**config.mk**
```make
export PLATFORM = ihp-sg13g2
export DESIGN_NAME = alu_arbiter
export DESIGN_NICKNAME = d
export VERILOG_FILES = /design/src/rtl/alu_pkg.sv /design/src/rtl/alu.sv /design/src/rtl/alu_arbiter.sv
export SDC_FILE = /design/constraint.sdc
export NUM_CORES = 1
export LEC_CHECK = 0
export BUFFER_PORTS_ARGS = -buffer_cell sg13g2_buf_1
export CAP_MARGIN = 20
export CORE_MARGIN = 20
export CORE_UTILIZATION = 55
export DETAILED_ROUTE_END_ITERATION = 7
export GPL_TIMING_DRIVEN = 0
export PLACE_DENSITY = 0.79
export SYNTH_ARGS = -nofsm -noshare
export SYNTH_HDL_FRONTEND = slang
export SYNTH_SLANG_ARGS = --single-unit
```
**constraint.sdc**
```tcl
create_clock -name clk -period 6.9 [get_ports clk]
set_input_delay 0.69 -clock clk [delete_from_list [all_inputs] [get_ports clk]]
set_output_delay 0.69 -clock clk [all_outputs]
set_load 0.02 [all_outputs]
```
**src/rtl/alu_pkg.sv**
```systemverilog
// Shared ALU definitions: func code encoding, func width and default datapath width.
package alu_pkg;

    localparam int ALU_FUNC_W = 4;
    localparam int ALU_XLEN   = 32;

    typedef enum logic [ALU_FUNC_W-1:0] {
        ALU_ADD   = 4'd0,
        ALU_SUB   = 4'd1,
        ALU_SLL   = 4'd2,
        ALU_SLT   = 4'd3,
        ALU_SLTU  = 4'd4,
        ALU_XOR   = 4'd5,
        ALU_SRL   = 4'd6,
        ALU_SRA   = 4'd7,
        ALU_OR    = 4'd8,
        ALU_AND   = 4'd9,
        ALU_PASSB = 4'd10
    } alu_func_e;

endpackage

```
**src/rtl/alu.sv**
```systemverilog
// Combinational ALU datapath; unknown func codes produce zero.
module alu
    import alu_pkg::*;
#(
    parameter int XLEN = ALU_XLEN
) (
    input  logic [ALU_FUNC_W-1:0] func,
    input  logic [XLEN-1:0]       a,
    input  logic [XLEN-1:0]       b,
    output logic [XLEN-1:0]       y
);

    logic [4:0] shamt;

    assign shamt = b[4:0];

    always_comb begin
        y = '0;
        case (func)
            ALU_ADD:   y = a + b;
            ALU_SUB:   y = a - b;
            ALU_SLL:   y = a << shamt;
            ALU_SLT:   y = {{(XLEN-1){1'b0}}, $signed(a) < $signed(b)};
            ALU_SLTU:  y = {{(XLEN-1){1'b0}}, a < b};
            ALU_XOR:   y = a ^ b;
            ALU_SRL:   y = a >> shamt;
            ALU_SRA:   y = $signed(a) >>> shamt;
            ALU_OR:    y = a | b;
            ALU_AND:   y = a & b;
            ALU_PASSB: y = b;
            default:   y = '0;
        endcase
    end

endmodule

```
**src/rtl/alu_arbiter.sv**
```systemverilog
// Round-robin sharing of one alu between NREQ requesters with a single registered response slot.
// Optional performance counters enabled by defining ALU_ARB_PERF_EN.
module alu_arbiter
    import alu_pkg::*;
#(
    parameter int XLEN = ALU_XLEN,
    parameter int NREQ = 2,
    parameter int IDW  = (NREQ > 1) ? $clog2(NREQ) : 1
) (
    input  logic                       clk,
    input  logic                       rst,
    input  logic [NREQ-1:0]            req_valid,
    output logic [NREQ-1:0]            req_ready,
    input  logic [ALU_FUNC_W*NREQ-1:0] req_func,
    input  logic [XLEN*NREQ-1:0]       req_a,
    input  logic [XLEN*NREQ-1:0]       req_b,
    output logic [NREQ-1:0]            rsp_valid,
    input  logic [NREQ-1:0]            rsp_ready,
    output logic [IDW-1:0]             rsp_id,
    output logic [XLEN-1:0]            rsp_data,
    output logic                       rsp_eq,
    output logic                       rsp_lt,
    output logic                       rsp_ltu,
    output logic [32*NREQ-1:0]         perf_grant_cnt,
    output logic [32*NREQ-1:0]         perf_stall_cnt
);

    localparam logic [0:0] ST_EMPTY = 1'b0;
    localparam logic [0:0] ST_HOLD  = 1'b1;

    logic [0:0]            state;
    logic [IDW-1:0]        rr_ptr;
    logic                  slot_free;
    logic                  grant_vld;
    logic [IDW-1:0]        grant_id;
    logic                  accept;
    logic [ALU_FUNC_W-1:0] f_sel;
    logic [XLEN-1:0]       a_sel;
    logic [XLEN-1:0]       b_sel;
    logic [XLEN-1:0]       alu_y;

    // The owner's rsp_valid is implied by HOLD, so only its rsp_ready matters here.
    assign slot_free = (state == ST_EMPTY) || rsp_ready[rsp_id];

    always_comb begin
        logic [IDW-1:0] idx;
        grant_vld = 1'b0;
        grant_id  = '0;
        idx       = '0;
        for (int unsigned k = 0; k < NREQ; k++) begin
            idx = IDW'((int'(rr_ptr) + int'(k)) % NREQ);
            if (!grant_vld && req_valid[idx]) begin
                grant_vld = 1'b1;
                grant_id  = idx;
            end
        end
    end

    assign accept    = grant_vld && slot_free;
    assign req_ready = accept ? (NREQ'(1) << grant_id) : '0;
    assign rsp_valid = (state == ST_HOLD) ? (NREQ'(1) << rsp_id) : '0;

    always_comb begin
        f_sel = '0;
        a_sel = '0;
        b_sel = '0;
        for (int unsigned k = 0; k < NREQ; k++) begin
            if (IDW'(k) == grant_id) begin
                f_sel = req_func[k*ALU_FUNC_W +: ALU_FUNC_W];
                a_sel = req_a[k*XLEN +: XLEN];
                b_sel = req_b[k*XLEN +: XLEN];
            end
        end
    end

    alu #(
        .XLEN(XLEN)
    ) u_alu (
        .func(f_sel),
        .a   (a_sel),
        .b   (b_sel),
        .y   (alu_y)
    );

    always_ff @(posedge clk) begin
        if (rst) begin
            state    <= ST_EMPTY;
            rsp_id   <= '0;
            rsp_data <= '0;
            rsp_eq   <= 1'b0;
            rsp_lt   <= 1'b0;
            rsp_ltu  <= 1'b0;
            rr_ptr   <= '0;
        end else if (accept) begin
            state    <= ST_HOLD;
            rsp_id   <= grant_id;
            rsp_data <= alu_y;
            rsp_eq   <= (a_sel == b_sel);
            rsp_lt   <= ($signed(a_sel) < $signed(b_sel));
            rsp_ltu  <= (a_sel < b_sel);
            rr_ptr   <= (grant_id == IDW'(NREQ - 1)) ? '0 : grant_id + 1'b1;
        end else if ((state == ST_HOLD) && rsp_ready[rsp_id]) begin
            state <= ST_EMPTY;
        end
    end

`ifdef ALU_ARB_PERF_EN
    logic [NREQ-1:0][31:0] grant_cnt;
    logic [NREQ-1:0][31:0] stall_cnt;

    always_ff @(posedge clk) begin
        if (rst) begin
            grant_cnt <= '0;
            stall_cnt <= '0;
        end else begin
            for (int unsigned k = 0; k < NREQ; k++) begin
                if (req_valid[k] && req_ready[k] && (grant_cnt[k] != '1)) begin
                    grant_cnt[k] <= grant_cnt[k] + 32'd1;
                end
                if (req_valid[k] && !req_ready[k] && (stall_cnt[k] != '1)) begin
                    stall_cnt[k] <= stall_cnt[k] + 32'd1;
                end
            end
        end
    end

    assign perf_grant_cnt = grant_cnt;
    assign perf_stall_cnt = stall_cnt;
`else
    assign perf_grant_cnt = '0;
    assign perf_stall_cnt = '0;
`endif

endmodule

```
Word level (Yosys, flattened, before mapping)
Cells that the tools add are included.
- shift operators: 5
- multiplexer cells: 19
- order comparisons: 5
- add/subtract/negate cells: 4
- reductions and logical operators: 7
- equal/unequal tests: 11
- bitwise operators: 4
- operator list (kind ; number):
    one-hot mux 32 bit (11 select lines) ; 1
    less-than comparator 32 bit ; 2
    2-to-1 mux 32 bit ; 2
    adder 32 bit ; 1
    bitwise AND 32 bit ; 1
    equality test 32 bit ; 1
    bitwise OR 32 bit ; 1
    << shifter 32 x 5 -> 32 bit ; 1
    right shift 32 x 5 -> 32 bit ; 1
    >>> shifter 32 x 5 -> 32 bit ; 1
    subtractor 32 bit ; 1
    XOR 32 bit ; 1
    equality test 4 x 3 -> 1 bit, second input constant ; 4
    2-to-1 mux 1 bit ; 13
    equality test 4 bit, second input constant ; 3
    equality test 4 x 2 -> 1 bit, second input constant ; 2
    less-than comparator 1 x 2 -> 1 bit, second input constant ; 3
    equality test 4 x 1 -> 1 bit, second input constant ; 1
    logical NOT 4 bit ; 1
    2-to-1 mux 2 bit ; 2
    2-to-1 mux 4 bit ; 1
    << shifter 1 x 1 -> 2 bit, first input constant ; 2
    logical AND 1 bit ; 3
    adder 1 bit, second input constant ; 2
    4 further kinds ; 4
- logic and storage cells: 62
- output and inout port bits: 168
- register bits: 38

Longest topological paths before layout
- word-level depth: 9
- depth in mapped cells: 23

Modules after synthesis
A second synthesis with hierarchy kept.
- cell total of the unflattened synthesis: 2235
- area, all modules: 23022.1 um2
- modules (own cells, without submodules) (module ; area each (um2) ; times used ; cells each):
    alu ; 14373.3 ; 1 ; 1471
    alu_arbiter ; 8648.8 ; 1 ; 764

Least setup slack after synthesis
OpenSTA, ideal clock, no wires.
- path type: input to register
- start point: input port req_valid[0]
- end point: register rsp_data[31]
- path buffers: 7
- setup slack: 4.040 ns
- data arrival time: 2.736 ns
- stages on the path: 21
- required time: 6.776 ns
- library setup time: 0.124 ns
- cells stage by stage: buf_8 nor2b_2 buf_8 nor2_2 buf_8 mux2_1 buf_8 a221oi_1 nand3_1 a221oi_1 buf_2 a221oi_1 o21ai_1 buf_4 or2_1 a21oi_2 a21o_1 buf_4 xnor2_1 a221oi_1 o21ai_1
- word-level cells in the longest chain between the ends: 9
- RTL lines (element ; line ; source):
    from (decl) ; alu_arbiter.sv:12 ; input logic [NREQ-1:0] req_valid,
    2-to-1 mux 1 bit (implied by the code) (2 in a row) ; alu_arbiter.sv:52 ; if (!grant_vld && req_valid[idx]) begin
    2-to-1 mux 1 bit ; alu_arbiter.sv:52 ;
    logical NOT 1 bit ; alu_arbiter.sv:52 ;
    logical AND 1 bit ; alu_arbiter.sv:52 ;
    2-to-1 mux 1 bit ; alu_arbiter.sv:52 ;
    2-to-1 mux 32 bit or 2-to-1 mux 4 bit (tied branches) ; alu_arbiter.sv:68 ; if (IDW'(k) == grant_id) begin
    subtractor 32 bit (tied with other cells) ; alu.sv:21 ; ALU_SUB: y = a - b;
    one-hot mux 32 bit (11 select lines) ; alu.sv:19 ; case (func)
    to (signal assigned) ; alu_arbiter.sv:97 ; rsp_data <= alu_y;
    to (decl) ; alu_arbiter.sv:20 ; output logic [XLEN-1:0] rsp_data,
Parallel ways exist; a longest one is shown, timed or not. The select of a mux whose other input is x is not followed.
A chain may end at the register's enable or synchronous reset.

Worst setup path after layout
- start point: input port req_valid[1]
- end point: register rsp_data[18]
The elaborated chain is that of the path after synthesis.

==> results.py <==
metrics = {
    "outcome": {
        "status": "complete, no violations",
    },
    "cts": {
        "cts_hold_buffers": 0,
        "cts_tree": "done",
        "cts_root_buf": "buf_8",
        "clkTransAtPathRegs_ns": 0.03,
        "clock-sinks": 38,
        "cts_buffer_depth": 2,
        "cts_setup_buffers": 0,
        "post_cts_resized": 0,
        "cts.htree.levels": 3,
        "clkLatencyLatePin_ns": 0.17,
        "cts_buffers": 9,
    },
    "synth": {
        "synth_common_cells": "o21ai_1 (281), buf_1 (250), a21oi_1 (216)",
        "yosysTopAreaCell": "o21ai_1",
        "syn_area_um2": 21770,
        "ys_warn_count": 1,
        "yosys_most_used_dff": "dfrbpq_1",
        "synth_cells": 2058,
        "yosys.cell_count.top_type": "o21ai_1",
        "netlist_top_cells_area": "o21ai_1 (12%), a21oi_1 (9.0%), dfrbpq_1 (8.6%)",
        "ys_seq_area_frac": 0.08551,
        "yosysTopAreaCellShare": 0.1171,
        "ys_types": 40,
        "syn_avg_cell_area_um2": 10.58,
        "synth_seq_cells": 38,
    },
    "layout": {
        "drive_gt1_frac": 0.06627,
        "multi_input_area_um2": 16220,
        "regArea_um2": 1862,
        "fillCellCount": 2294,
        "final_area_um2": 25160,
        "fin_nets": 2647,
        "final_util": 0.6567,
        "antenna-diode-count": 0,
        "instances_no_fill": 2505,
        "syn_to_final_growth_pct": 15.56,
    },
    "power": {
        "switching_share": 0.4902,
        "comb_power_share": 0.685,
        "leakage_uw": 0.9098,
        "p_sw_uw": 768.8,
        "p_int_uw": 798.6,
        "power.density_nw_per_um2": 62.33,
        "p_seq_frac": 0.216,
        "power_frac_clock": 0.099,
        "peakVddDrop_mv": 2.548,
    },
    "floorplanning": {
        "core_um2": 38310,
        "initial_core_util": 0.5683,
        "io_pins": 310,
        "tap_cells": 0,
        "die_h_um": 239.0,
        "dieArea_um2": 57100,
        "die_w_um": 239.0,
        "rows": 51,
    },
    "sta": {
        "fin_hold_ws_ns": 0.3366,
        "fin_crit_ns": 6.288,
        "finalSetupViolations": 0,
        "fin_tns_setup_ns": 0,
        "max_freq_mhz": 159.0,
        "period_share": 0.9113,
        "finClkSkew_ns": 0.002059,
        "max-slew-margin-rel": 0.7891,
        "tightest_slew_ns": 0.5289,
        "slew_viol_final": 0,
        "rsz0062_at_grt": "false",
        "drv_fanout": 0,
        "hold_viol_final": 0,
    },
    "global_route": {
        "grt_pass1_wl_um": 130300,
        "grt_max_degree": 9,
        "grt-ovfl-total": 0,
        "grt_antenna_before_repair": 0,
        "grt_pass1_vias": 16400,
        "grtUsageTotal": 0.2043,
    },
    "setup_path": {
        "rr_startpoint": "rr_ptr",
        "cp.required_ns": 6.94,
        "worst_setup_path_start_kind": "primary input",
        "endpoint_kind": "register",
        "critPathMaxFanout": 8,
        "cpPeakStageDelay_ns": 0.35,
        "arrival_ns": 6.33,
        "critPathSlowestCell": "a221oi_1",
        "rrSetupSlack_ns": 1.17,
        "crit_top_cell": "buf_1",
        "critical_path.startpoint": "req_valid[1]",
        "worstSetupPathType": "primary input to register",
    },
    "drt": {
        "wl_per_cell_um": 36.69,
        "ant_nets": 0,
        "dr.pass1.iters": 5,
        "drc": 0,
        "routed_wl_um": 91910,
        "vias": 17800,
        "drt_first_iter_violations": 2475,
        "viasPerCell": 7.107,
    },
    "placement": {
        "placed_cell_area_um2": 24940,
        "io_buffers": 144,
        "gp_congestion": 0.8202,
        "hpwlAfterDp_um": 79120,
        "placed_cells": 2494,
    },
    "hold_path": {
        "min_from": "rsp_data[4]",
        "hold_path_class": "register to register",
    },
    "run": {
        "cap_violations": 0,
    },
}
## cell usage in the layout, fill, tap and decap left out, types with 49 or more instances in the layout
master    Yosys  layout
buf_2        86      86
mux2_1       93      93
a21o_1       49      49
and2_1       68      68
a21oi_1     216     216
tielo         1     128
o21ai_1     281     281
a221oi_1     70      70
nor3_1       62      62
buf_1       250     522
nor2_1      209     209
nand2_1     187     187
nand3_1      49      49
## path summary, 6_finish.rpt
kind / end / cells after the start
max: rsp_data[18] / 30
min: rsp_data[4] / 2
max reg2reg: rsp_data[18] / 29
min reg2reg: rsp_data[4] / 2
## per-layer routing
metal   global-route usage  wire length, um  vias up
Metal1                   -                -     7751
Metal2              0.4254            31820     7892
Metal3              0.3312            40640     1835
Metal4             0.05553            15520      326
Metal5             0.01838             3931        -
## kinds of logic after synthesis
kind of cell | count (synthesis) | synth area share
AO/OA/AOI/OAI | 669 | 0.3106
other | 2 | 0.0006668
AND/OR/NAND/NOR | 748 | 0.2915
multiplexers | 103 | 0.09501
flip-flops | 38 | 0.08551
buffers and inverters | 426 | 0.1686
XOR/XNOR | 72 | 0.04801
## cell type report
cell class                 count  share of cell area
multi-input combinational   1592              0.6449
buffer                       380              0.1357
inverter                      46             0.01017
clock inverter                 2           0.0004327
tie                          166             0.04789
timing repair buffer         272             0.07847
clock buffer                   9            0.008438
sequential                    38             0.07399
## stage by stage
stage	total power, uW	setup WS (ns)
detailed placement	1350	0.6538
floorplan	1019	4.040
global route	1626	0.4155
CTS	1506	0.8348
global placement	1292	3.227
finish	1568	0.6122
## critical path: cells and delay by family
kind                   cells  cell delay, ns
AOI/OAI and AO/OA          3            0.73
buffers and inverters     25            4.69
and+or+nand+nor            2            0.19
## state kept, by name, indices dropped and copies added, names as in the netlist
signal	count
rr_ptr	1
rsp_data	32
rsp_eq	1
rsp_id	1
rsp_lt	1
rsp_ltu	1
state	1
## power by group through the flow
stage               sequential (uW)  combinational (uW)  clock, uW
floorplan                       353                 666          0
global placement                340                 952          0
detailed placement              341                1010          0
CTS                             339                1010        155
global route                    341                1120        164
finish                          339                1070        155
Note: power is estimated with default switching activity, not from simulation.
